<file path="config.mk">
export PLATFORM = asap7
export DESIGN_NAME = fir_sequencer
export DESIGN_NICKNAME = d
export VERILOG_FILES = /design/src/rtl/fir_sequencer.sv
export SDC_FILE = /design/constraint.sdc
export NUM_CORES = 1
export LEC_CHECK = 0
export ABC_AREA = 1
export BUFFER_PORTS_ARGS = -buffer_cell BUFx2_ASAP7_75t_R
export CAP_MARGIN = 10
export CORE_UTILIZATION = 60
export CORNER = TC
export DETAILED_ROUTE_END_ITERATION = 7
export GPL_ROUTABILITY_DRIVEN = 1
export PLACE_DENSITY = 0.84
export SYNTH_ARGS = -nofsm -noshare
export SYNTH_HDL_FRONTEND = slang
export SYNTH_SLANG_ARGS = --single-unit
</file>
<file path="constraint.sdc">
# times in ps, capacitances in fF
create_clock -name clk -period 400 [get_ports clk]
set_clock_uncertainty 15 [all_clocks]
set_input_delay 80 -clock clk [delete_from_list [all_inputs] [get_ports clk]]
set_output_delay 80 -clock clk [all_outputs]
set_load 2 [all_outputs]
</file>
<file path="src/rtl/fir_sequencer.sv">
// -----------------------------------------------------------------------------
// fir_sequencer
//
// Control FSM for a folded symmetric FIR datapath. The datapath has two
// address-shift registers, a symmetric-pair adder, a coefficient ROM and a MAC.
// The sequencer accepts one sample per valid/ready handshake. For each sample
// it steps the tap addresses through the H = N_TAPS/2 symmetric pairs. It
// then lets the product pipeline drain and pulses the output-register load.
//
// Ports
//   clk        in   system clock, rising edge
//   rst        in   asynchronous active-low reset
//   in_valid   in   sample present at the datapath input register
//   in_ready   out  sequencer can accept a sample (IDLE or DONE)
//   shift_en   out  one-cycle pulse: load input register, shift both ASRs
//   tap_up     out  forward ASR address / ROM address (0..H-1)
//   tap_down   out  reverse ASR address (H-1..0)
//   addr_valid out  tap_up/tap_down meaningful this cycle
//   mac_clr    out  one-cycle pulse: zero the accumulator
//   mac_en     out  accumulate product at MAC input (addr_valid delayed PIPE_LAT)
//   out_load   out  one-cycle pulse: capture MAC result
//   busy       out  FSM not idle
// -----------------------------------------------------------------------------
module fir_sequencer #(
  parameter int N_TAPS   = 16,
  parameter int PIPE_LAT = 3,
  parameter int AW       = $clog2(N_TAPS / 2)
) (
  input  logic          clk,
  input  logic          rst,
  input  logic          in_valid,
  output logic          in_ready,
  output logic          shift_en,
  output logic [AW-1:0] tap_up,
  output logic [AW-1:0] tap_down,
  output logic          addr_valid,
  output logic          mac_clr,
  output logic          mac_en,
  output logic          out_load,
  output logic          busy
);

  localparam int H  = N_TAPS / 2;
  localparam int DW = (PIPE_LAT > 1) ? $clog2(PIPE_LAT) : 1;

  localparam logic [AW-1:0] K_LAST = AW'(H - 1);
  localparam logic [DW-1:0] D_LAST = DW'(PIPE_LAT - 1);

  typedef enum logic [2:0] {
    S_IDLE  = 3'd0,
    S_LOAD  = 3'd1,
    S_RUN   = 3'd2,
    S_DRAIN = 3'd3,
    S_DONE  = 3'd4
  } state_e;

  state_e                state_q, state_d;
  logic [AW-1:0]         k_q, k_d;
  logic [DW-1:0]         d_q, d_d;
  logic [PIPE_LAT-1:0]   pipe_q, pipe_d;

  logic                  in_ready_q, in_ready_d;
  logic                  shift_en_q, shift_en_d;
  logic [AW-1:0]         tap_up_q, tap_up_d;
  logic [AW-1:0]         tap_down_q, tap_down_d;
  logic                  addr_valid_q, addr_valid_d;
  logic                  mac_clr_q, mac_clr_d;
  logic                  out_load_q, out_load_d;
  logic                  busy_q, busy_d;

  // Next-state logic for the FSM and its two index counters.
  always_comb begin
    state_d = state_q;
    k_d     = k_q;
    d_d     = d_q;
    case (state_q)
      S_IDLE: begin
        if (in_valid) begin
          state_d = S_LOAD;
        end else begin
          state_d = S_IDLE;
        end
      end
      S_LOAD: begin
        k_d     = '0;
        state_d = S_RUN;
      end
      S_RUN: begin
        // k only returns to zero when RUN is left, so addresses stay below H.
        if (k_q == K_LAST) begin
          k_d     = '0;
          d_d     = '0;
          state_d = S_DRAIN;
        end else begin
          k_d     = k_q + AW'(1);
        end
      end
      S_DRAIN: begin
        if (d_q == D_LAST) begin
          d_d     = '0;
          state_d = S_DONE;
        end else begin
          d_d     = d_q + DW'(1);
        end
      end
      S_DONE: begin
        if (in_valid) begin
          state_d = S_LOAD;
        end else begin
          state_d = S_IDLE;
        end
      end
      default: begin
        state_d = S_IDLE;
        k_d     = '0;
        d_d     = '0;
      end
    endcase
  end

  // Compute the output values from the next state. Registering these values
  // gives glitch-free outputs that still line up with the state decode.
  always_comb begin
    in_ready_d   = (state_d == S_IDLE) || (state_d == S_DONE);
    shift_en_d   = (state_d == S_LOAD);
    mac_clr_d    = (state_d == S_LOAD);
    addr_valid_d = (state_d == S_RUN);
    out_load_d   = (state_d == S_DONE);
    busy_d       = (state_d != S_IDLE);
    if (state_d == S_RUN) begin
      tap_up_d   = k_d;
      tap_down_d = K_LAST - k_d;
    end else begin
      tap_up_d   = '0;
      tap_down_d = '0;
    end
    // Delay line: bit 0 is addr_valid one cycle late, and the MSB is PIPE_LAT late.
    pipe_d    = pipe_q << 1;
    pipe_d[0] = addr_valid_q;
  end

  // State, counters, delay line and registered outputs.
  always_ff @(posedge clk or negedge rst) begin
    if (!rst) begin
      state_q      <= S_IDLE;
      k_q          <= '0;
      d_q          <= '0;
      pipe_q       <= '0;
      in_ready_q   <= 1'b1;
      shift_en_q   <= 1'b0;
      tap_up_q     <= '0;
      tap_down_q   <= '0;
      addr_valid_q <= 1'b0;
      mac_clr_q    <= 1'b0;
      out_load_q   <= 1'b0;
      busy_q       <= 1'b0;
    end else begin
      state_q      <= state_d;
      k_q          <= k_d;
      d_q          <= d_d;
      pipe_q       <= pipe_d;
      in_ready_q   <= in_ready_d;
      shift_en_q   <= shift_en_d;
      tap_up_q     <= tap_up_d;
      tap_down_q   <= tap_down_d;
      addr_valid_q <= addr_valid_d;
      mac_clr_q    <= mac_clr_d;
      out_load_q   <= out_load_d;
      busy_q       <= busy_d;
    end
  end

  assign in_ready   = in_ready_q;
  assign shift_en   = shift_en_q;
  assign tap_up     = tap_up_q;
  assign tap_down   = tap_down_q;
  assign addr_valid = addr_valid_q;
  assign mac_clr    = mac_clr_q;
  assign mac_en     = pipe_q[PIPE_LAT-1];
  assign out_load   = out_load_q;
  assign busy       = busy_q;

endmodule

</file>
==> results of run 1 <==
## area by class of cell
type / instances / share of cell area
Timing Repair Buffer: 15 / 0.0626
Multi-Input combinational cell: 39 / 0.285
Tap cell: 34 / 0.0568
Sequential cell: 21 / 0.456
Clock buffer: 4 / 0.0242
Tie cell: 21 / 0.0526
Inverter: 23 / 0.0626
## power by group through the flow
| stage | registers, mW | logic, mW | clock network (mW) |
|---|---|---|---|
| finish | 0.120 | 0.141 | 0.0370 |
| global route | 0.121 | 0.149 | 0.0390 |
| CTS | 0.120 | 0.142 | 0.0373 |
| detailed placement | 0.122 | 0.142 | 0 |
| global placement | 0.121 | 0.140 | 0 |
| floorplan | 0.117 | 0.122 | 0 |
## sequential cells by signal, summed over array words and instances (netlist names)
signal	count
state_q	2
pipe_q	3
tap_up	3
d_q	2
out_load	1
tap_down	3
k_q	3
mac_clr	1
busy	1
in_ready	1
addr_valid	1
## per-layer routing
| layer | part of all wire | wire [um] | up-vias |
|---|---|---|---|
| M1 | - | - | 300 |
| M2 | 0.36 | 63 | 430 |
| M3 | 0.51 | 89 | 38 |
| M4 | 0.069 | 12 | 12 |
| M5 | 0.046 | 8 | 0 |
| M6 | 0 | 0 | 0 |
| M7 | 0 | 0 | - |
## layout by cell type, fill, tap and decap left out
cell,instances
OR4x1,1
XNOR2x2,1
NAND2x1,5
INVx2,4
INVx1,18
AND2x2,2
OAI21x1,7
AO21x1,1
BUFx2,18
BUFx10,1
NOR3x1,2
NOR2x1,5
OA21x2,1
NAND3x1,2
NOR2x2,6
INVx3,1
AOI21x1,1
TIEHIx1,21
XOR2x2,1
NAND2x2,2
DFFASRHQNx1,21
NAND3x2,1
NOR3x2,1
## critical path, stage by stage (launching register included)
cell and delay (ps):
DFFASRHQNx1 80, INVx3 25, BUFx2 26
## through the flow
step | setup slack [ps] | std cells
after floorplan | 150 | 106
after global placement | 144 | 153
after detailed placement | 140 | 153
after CTS | 126 | 157
after global routing | 120 | 157
final | 127 | 157
## worst paths after layout
| kind | from | to | slack (ps) |
|---|---|---|---|
| worst max register to register | state_q[0] | tap_down[0] | 136 |
| worst max-delay path | out_load | out_load | 127 |
| worst min register to register | pipe_q[0] | pipe_q[1] | 30 |
| worst min-delay path | rst | out_load | 22 |
| max in group asynchronous | rst | in_ready | 301 |
| min in group clk | pipe_q[0] | pipe_q[1] | 30 |
## cell families (layout without fill, tap and decap cells)
logic type             count (synthesis)  after routing  synth area share
AND/OR/NAND/NOR                       27             27             0.249
buffers and inverters                 25             42            0.0871
flip-flops                            21             21             0.559
AO/OA/AOI/OAI                         10             10            0.0789
XOR/XNOR                               2              2            0.0225
other                                  1             21           0.00307
==> summary.txt, run 1 <==
Run status
  – Outcome: completed

Pwr
  – Switching share of total power: 0.425
  – Clock power share: 0.124
  – NetSw: 126 uW
  – Combinational Power Share: 0.474
  – Sequential share of power: 0.402
  – P_int: 171 uW
  – Leakage power: 10.2 nW
  – Max VDD drop: a little under 7 mV
  – Final Total Pwr: slightly below 300 uW
  – Power Dens Cells: 17000 nW/um2

Yosys
  – Top cell type's share of synthesized area: 0.559
  – Syn. warnings: 1
  – Sequential share of the synthesized area: 0.559
  – Syn Area/Cell: between 0.15 and 0.2 um2
  – Synth cell types: 22
  – #FFs+latches synth: 21
  – Area contributors post-synth: DFFASRHQNx1 56%, NOR2x2 6.1%, OAI21x1 5.7%
  – Yosys top cell by area: DFFASRHQNx1
  – Top-count cell post-synth: DFFASRHQNx1
  – Async SR Flop Fraction: 1.00
  – Top post-synthesis cells by count: 21 x DFFASRHQNx1, 18 x INVx1, 7 x OAI21x1
  – Synth Instances: between 80 and 90
  – Primary FF master, synth: DFFASRHQNx1
  – Mapped cell area: 14.2 um2

STA
  – RSZ-0062 raised after global routing: no
  – Period utilization: 0.683
  – Peak Freq: 3660 MHz
  – Fin crit period: 273 ps
  – Post-Route Setup TNS: 0 ps
  – Setup violations, final: 0
  – Hold Worst Slack: 21.6 ps
  – Slew HR: 0.725
  – Final hold viol count: 0
  – Slew Limit Fails: 0
  – Worst Max-Slew Pin Slew: 88.0 ps

Layout
  – Multi-input logic area: around 5 um2
  – Share of cells above drive strength 1: 0.317
  – Fillers: 89
  – Final core occ: 0.792
  – Nets: 127
  – Reg area: 7.96 um2
  – Final Cell Area: roughly 17 um2
  – Syn-to-layout area delta: 22.7%
  – Diode count: 0

Critical path
  – Highest net fanout along the worst path: 5
  – Crit. End Element: primary output
  – Critical Path AT: 178 ps
  – Setup CP Type: flip-flop to primary output
  – CP required: a little over 300 ps
  – Reg2reg path depth: 5
  – CP Launch Type: flip-flop

Clocking
  – Worst-Skew Late Latency: 47 ps
  – Post-CTS Setup Bufs: 0
  – Post-CTS Hold Buffers: 0
  – Clk pin slew, worst setup/hold paths: 35 ps
  – CTS tree: done
  – Maximum buffer depth of the clock tree: 2
  – CTS root buf: BUFx2
  – Clock sink total: 21
  – Post-cts sizing count: 0
  – Num CTS Buffers: 3
  – H-tree levels: 1

Place
  – Final RePlAce weighted congestion: about 0.49
  – PortBufs: 15
  – Area after DPL: 17.0 um2
  – Post-DP HPWL: between 100 and 150 um

Drt
  – TritonRoute pass-1 iters: 3
  – DRC violations left: 0
  – Final wirelength: 173 um
  – Initial DRC count: 14
  – Via density: between 4 and 5
  – Wire length per cell: 1.10 um
  – Antenna-violating nets left: 0
  – Via count: 780

Global routing
  – Grt ovf: 0
  – GR peak layer: M2
  – Grt M2 use: 0.111
  – GR Util All Layers: 0.0523
  – M3 Resource Use GR: 0.0995
  – First-pass GRT wire length: ~320 um
  – Largest net degree at the start of global routing: 22
  – Vias in the first global route: 726
  – M4 Usage GRT: 0.0189

Floorplanning
  – Die Width: 6.87 um
  – Core ar.: 22.1 um2
  – I/O pin cnt: 16
  – # rows: 17
  – Die area: 47.2 um2
  – Die Height: 6.87 um
  – Starting density of the core: 0.645

Hold path
  – Hold Path Class: input port to async pin

Job
  – Max Cap Violations: 0
(Power assumes the default switching activity.)
==> run 2, diff against run 1 <==
CORE_UTILIZATION = 50   (was 60)
PLACE_DENSITY = 0.75   (was 0.84)
clock period = 230 ps   (was 400 ps; I/O delays follow)
==> summary.txt, run 2 (synthesized netlist as in run 1, its figures left out) <==
Run status
  – Outcome: finished, violations left
  – Violated checks: setup timing

STA
  – Final hold viol count: 0 (unchanged)
  – Setup violations, final: 6 (+6)
  – Period utilization: 1.03
  – PnR worst setup slack: -7.21 ps (-134 ps)
  – RSZ-0062 raised after global routing: yes
  – Worst Max-Slew Pin Slew: 60.6 ps (-27.4 ps)
  – Fin crit period: 237 ps
  – Slew HR: 0.811 (+0.0856)
  – Peak Freq: 4220 MHz
  – Slew Limit Fails: 0 (unchanged)

Drt
  – Initial DRC count: 3 (-11)
  – Final wirelength: 194 um (+12%)
  – Antenna-violating nets left: 0 (unchanged)
  – Via count: 852 (+9.2%)
  – DR WL M4: 13 um (+8.3%)
  – Via density: 4.71 (-5.3%)
  – Wire length per cell: 1.07 um (-2.7%)
  – DRC violations left: 0 (unchanged)
  – Top sig layer: M5
  – TritonRoute pass-1 iters: 2 (-1)
  – M2 wire length: 65 um (+3.2%)
  – Routed wl M3: 102 um (+15%)

Pwr
  – Leakage power: 13.3 nW (+30%)
  – Final Total Pwr: 552 uW (+85%)
  – Max VDD drop: 12.6 mV (+81%)
  – Power Dens Cells: 28300 nW/um2 (+66%)

Global routing
  – First-pass GRT wire length: 346 um (+9.5%)
  – Largest net degree at the start of global routing: 12 (-45%)
  – GR Util All Layers: 0.0529 (+0.000581)
  – Vias in the first global route: 849 (+17%)
  – Grt ovf: 0 (unchanged)

Floorplanning
  – Die Height: 7.33 um (+6.8%)
  – Starting density of the core: 0.524 (-0.121)
  – Die area: 53.8 um2 (+14%)
  – I/O pin cnt: 16 (unchanged)
  – Die Width: 7.33 um (+6.8%)
  – # rows: 19 (+2)
  – Core ar.: 27.1 um2 (+23%)

Clocking
  – H-tree levels: 1 (unchanged)
  – Num CTS Buffers: 3 (unchanged)
  – CTS root buf: BUFx2
  – Maximum buffer depth of the clock tree: 2 (unchanged)
  – Worst-Skew Late Latency: 47 ps (about the same)
  – Clock sink total: 21 (unchanged)
  – CTS tree: done
  – Clk pin slew, worst setup/hold paths: 34 ps (about the same)

Critical path
  – Setup CP Type: flip-flop to flip-flop
  – Reg2reg path depth: 5 (unchanged)
  – Highest net fanout along the worst path: 4 (-1)
  – CP Launch Type: flip-flop
  – CP required: 245 ps (-60 ps)
  – Crit. End Element: flip-flop
  – R2r setup slk: -7 ps (-144 ps)
  – Critical Path AT: 252 ps (+74 ps)
  – Critical path origin: state_q[0]
  – Worst reg2reg path startpoint: state_q[0]
  – CP endpoint: tap_down[2]
  – Reg2reg end: tap_down[2]

Layout
  – Final Non-Filler Cells: 181 (+15%)
  – Nets: 147 (+16%)
  – Fillers: 138 (+55%)
  – Diode count: 0 (unchanged)
  – Commonest cells after routing, fill and taps aside: 22 x BUFx2, 21 x DFFASRHQNx1, 21 x TIEHIx1
  – Share of cells above drive strength 1: 0.427 (+0.110)
  – Syn-to-layout area delta: 37.0%
  – Final Cell Area: 19.5 um2 (+12%)
  – Commonest non-fill, non-tap cell in the layout: BUFx2

Hold path
  – Hold Path Class: input port to async pin

Job
  – Max Cap Violations: 0 (unchanged)

Place
  – PortBufs: 15 (unchanged)
  – Area after DPL: 18.2 um2 (+7.0%)
  – Placed Cells incl. Taps: 168 (+9.8%)
  – Post-DP HPWL: 162 um (+14%)
  – Final RePlAce weighted congestion: 0.468 (-4.3%)
  – Dpl ws: -3.68 ps (-143 ps)
run 2: cell count changes in the layout (fill, tap and decap cells not counted):
cell,before,now
BUFx3,0,14
BUFx2,18,22
BUFx6f,0,2
BUFx10,1,0
BUFx4f,0,1
NAND2x1,5,4
NAND2x2,2,3
NOR3x1,2,1
NOR3x2,1,2
run 2: metal layers:
metal,vias to the layer above,GRT usage
M1,339,-
M2,468,0.0970
M3,32,0.113
M4,13,0.0217
M5,0,0.0280
M6,0,0
M7,-,0
run 2: what timing repair did:
action                                  CTS  global route
endpoints found under the hold margin    12             1
pin swaps                                 2             2
hold buffers                              3             1
setup buffers                             3             2
gates resized for setup                   2             2
endpoints found under the setup margin    5             8
run 2: area by class of cell:
class	count	area [um2]	area share
Clock buffer	4	0.292	0.0150
Tie cell	21	0.919	0.0471
Multi-Input combinational cell	39	5.18	0.266
Inverter	23	1.09	0.0561
Sequential cell	21	7.96	0.408
Timing Repair Buffer	35	2.95	0.151
Tap cell	38	1.11	0.0568
run 2: worst min path at each step:
stage / from / end / slack (ps) / cells past startpoint
2_1_floorplan: rst / in_ready / 4 / 0
3_3_place_gp: pipe_q[0] / pipe_q[1] / 32 / 1
3_5_place_dp: pipe_q[0] / pipe_q[1] / 32 / 1
4_1_cts: rst / in_ready / 0.7 / 3
5_1_grt: rst / in_ready / 15 / 4
6_report: rst / in_ready / 16 / 4
run 2: through the flow:
step | util | TNS, ps | hold slack [ps]
final | 0.718 | -22.3 | 16.4
after global routing | 0.718 | -66.1 | 15.3
after CTS | 0.706 | -15.4 | 0.687
after detailed placement | 0.672 | -10.4 | 32.5
after global placement | 0.672 | 0 | 31.8
after floorplan | - | -56.9 | 4.33
run 2: report_power, final:
group / internal, mW / switching (mW) / leakage, nW
clock: 0.0178 / 0.0308 / 0.273
sequential: 0.170 / 0.0262 / 3.61
combinational: 0.134 / 0.173 / 9.41
run 2: worst max-delay path, stage by stage (launching register included):
cell	delay [ps]
DFFASRHQNx1	82
BUFx3	30
NOR3x2	16
AOI21x1	33
NAND3x2	29
NOR2x2	13
==> run 3, diff against run 2 <==
CORE_UTILIZATION = 60   (was 50)
PLACE_DENSITY = 0.84   (was 0.75)
clock period = 300 ps   (was 230 ps; I/O delays follow)
==> summary.txt, run 3 (synthesized netlist as in run 1, its figures left out) <==
Run status
  – Outcome: completed

Clocking
  – Post-CTS Hold Buffers: 0 (-3)
  – Clock sink total: 21 (unchanged)
  – Clk pin slew, worst setup/hold paths: 36 ps (+2 ps)
  – Worst-Skew Late Latency: 47 ps (about the same)
  – H-tree levels: 1 (unchanged)
  – Post-cts sizing count: 0 (-2)
  – Num CTS Buffers: 3 (unchanged)
  – Post-CTS Setup Bufs: 0 (-3)
  – CTS tree: done
  – CTS root buf: BUFx2
  – Maximum buffer depth of the clock tree: 2 (unchanged)

Pwr
  – Clock power share: 0.123 (+0.035)
  – Power Dens Cells: 22800 nW/um2 (-19%)
  – NetSw: 171 uW (-26%)
  – P_int: 228 uW (-29%)
  – Sequential share of power: 0.400 (+0.045)
  – Switching share of total power: 0.428 (+0.0106)
  – Final Total Pwr: 399 uW (-28%)
  – Combinational Power Share: 0.477 (-0.080)
  – Max VDD drop: 9.69 mV (-23%)
  – Leakage power: 10.2 nW (-23%)

Drt
  – Routed wl M3: 108 um (+5.9%)
  – TritonRoute pass-1 iters: 2 (unchanged)
  – Via count: 760 (-11%)
  – Initial DRC count: 2 (-1)
  – M2 wire length: 60 um (-7.7%)
  – Final wirelength: 185 um (-4.6%)
  – Antenna-violating nets left: 0 (unchanged)
  – Top sig layer: M5
  – DR WL M4: 12 um (-7.7%)
  – DRC violations left: 0 (unchanged)
  – Via density: 4.84 (+2.8%)
  – Wire length per cell: 1.18 um (+9.9%)

Layout
  – Share of cells above drive strength 1: 0.317 (-0.110)
  – Final Cell Area: 17.5 um2 (-10%)
  – Syn-to-layout area delta: 22.7%
  – Commonest cells after routing, fill and taps aside: 21 x DFFASRHQNx1, 21 x TIEHIx1, 18 x INVx1, 18 x BUFx2, 7 x OAI21x1
  – Nets: 127 (-14%)
  – Diode count: 0 (unchanged)
  – Final core occ: 0.792 (+0.0738)
  – Final Non-Filler Cells: 157 (-13%)

Global routing
  – GR Util All Layers: 0.0538 (+0.000946)
  – Largest net degree at the start of global routing: 22 (+10)
  – Grt ovf: 0 (unchanged)
  – Vias in the first global route: 734 (-14%)
  – First-pass GRT wire length: 328 um (-5.2%)

Floorplanning
  – # rows: 17 (-2)
  – Die Width: 6.87 um (-6.3%)
  – I/O pin cnt: 16 (unchanged)
  – Starting density of the core: 0.645 (+0.121)
  – Core ar.: 22.1 um2 (-19%)
  – Die area: 47.2 um2 (-12%)
  – Die Height: 6.87 um (-6.3%)

Place
  – Final RePlAce weighted congestion: 0.489 (+4.5%)
  – PortBufs: 15 (unchanged)
  – Post-DP HPWL: 140 um (-14%)
  – Dpl ws: 41.6 ps (+45.3 ps)
  – Placed Cells incl. Taps: 153 (-8.9%)
  – Area after DPL: 17.0 um2 (-6.6%)

Critical path
  – Reg2reg path depth: 5 (unchanged)
  – CP required: 314 ps (+69 ps)
  – Worst reg2reg path startpoint: state_q[0]
  – Reg2reg end: tap_down[0]
  – Highest net fanout along the worst path: 4 (unchanged)
  – Worst path max stage delay: 93 ps (+11 ps)
  – Critical Path AT: 281 ps (+29 ps)
  – R2r setup slk: 33 ps (+40 ps)
  – CP cell instances: INVx2 -> NOR3x1 -> NAND2x1 -> NAND3x2 -> NOR2x2
  – Setup CP Type: flip-flop to flip-flop
  – CP Launch Type: flip-flop
  – Slowest cell on the critical path: DFFASRHQNx1
  – Critical path origin: state_q[0]
  – Crit. End Element: flip-flop

STA
  – Post-Route Setup TNS: 0 ps (+22.3 ps)
  – Worst Max-Slew Pin Slew: 87.9 ps (+27.3 ps)
  – Peak Freq: 3750 MHz (-11%)
  – Period utilization: 0.890 (-0.141)
  – Slew Limit Fails: 0 (unchanged)
  – Fin crit period: 267 ps (+29.8 ps)
  – Hold Worst Slack: 1.13 ps (-15.3 ps)
  – RSZ-0062 raised after global routing: no
  – PnR worst setup slack: 33.0 ps (+40.2 ps)
  – Final hold viol count: 0 (unchanged)
  – Setup violations, final: 0 (-6)
  – Slew HR: 0.725 (-0.0854)

Hold path
  – Hold Path Class: input port to async pin

Job
  – Max Cap Violations: 0 (unchanged)
==> run 3: changes by cell type in the layout (fill, tap and decap cells not counted), sizes merged <==
cell,delta
BUF,-20
==> run 3: layout make-up <==
cell class / count / area (um2)
flip-flops and latches: 21 / 7.96
inverters: 23 / 1.09
tie cells: 21 / 0.919
repair buffers: 15 / 1.09
multi-input cells: 39 / 4.99
well taps: 34 / 0.991
clock buffers: 4 / 0.423
fillers: 95 / 4.59
==> run 3: metal layers <==
| metal | GRT usage | vias up |
|---|---|---|
| M1 | - | 300 |
| M2 | 0.101 | 419 |
| M3 | 0.120 | 32 |
| M4 | 0.0214 | 9 |
| M5 | 0.0184 | 0 |
| M6 | 0 | 0 |
| M7 | 0 | - |
==> run 3: worst max-delay path by stage <==
stage	to	slack (ps)	cells after the start
2_1_floorplan	tap_down[0]	50	5
3_3_place_gp	tap_down[0]	44	5
3_5_place_dp	tap_down[2]	42	5
4_1_cts	tap_down[0]	34	5
5_1_grt	tap_down[0]	27	5
6_report	tap_down[0]	33	5
==> run 3: power by group through the flow <==
stage	registers [mW]	clock network, mW	logic, mW
floorplan	0.156	0	0.163
global placement	0.162	0	0.187
detailed placement	0.162	0	0.189
CTS	0.160	0.0497	0.192
global route	0.162	0.0518	0.199
finish	0.160	0.0492	0.190
==> run 3: worst max-delay path: cells and delay by family (launching register included) <==
family                 cells  cell delay [ps]
buffers and inverters      1               25
DFF                        1               93
and+or+nand+nor            4              115
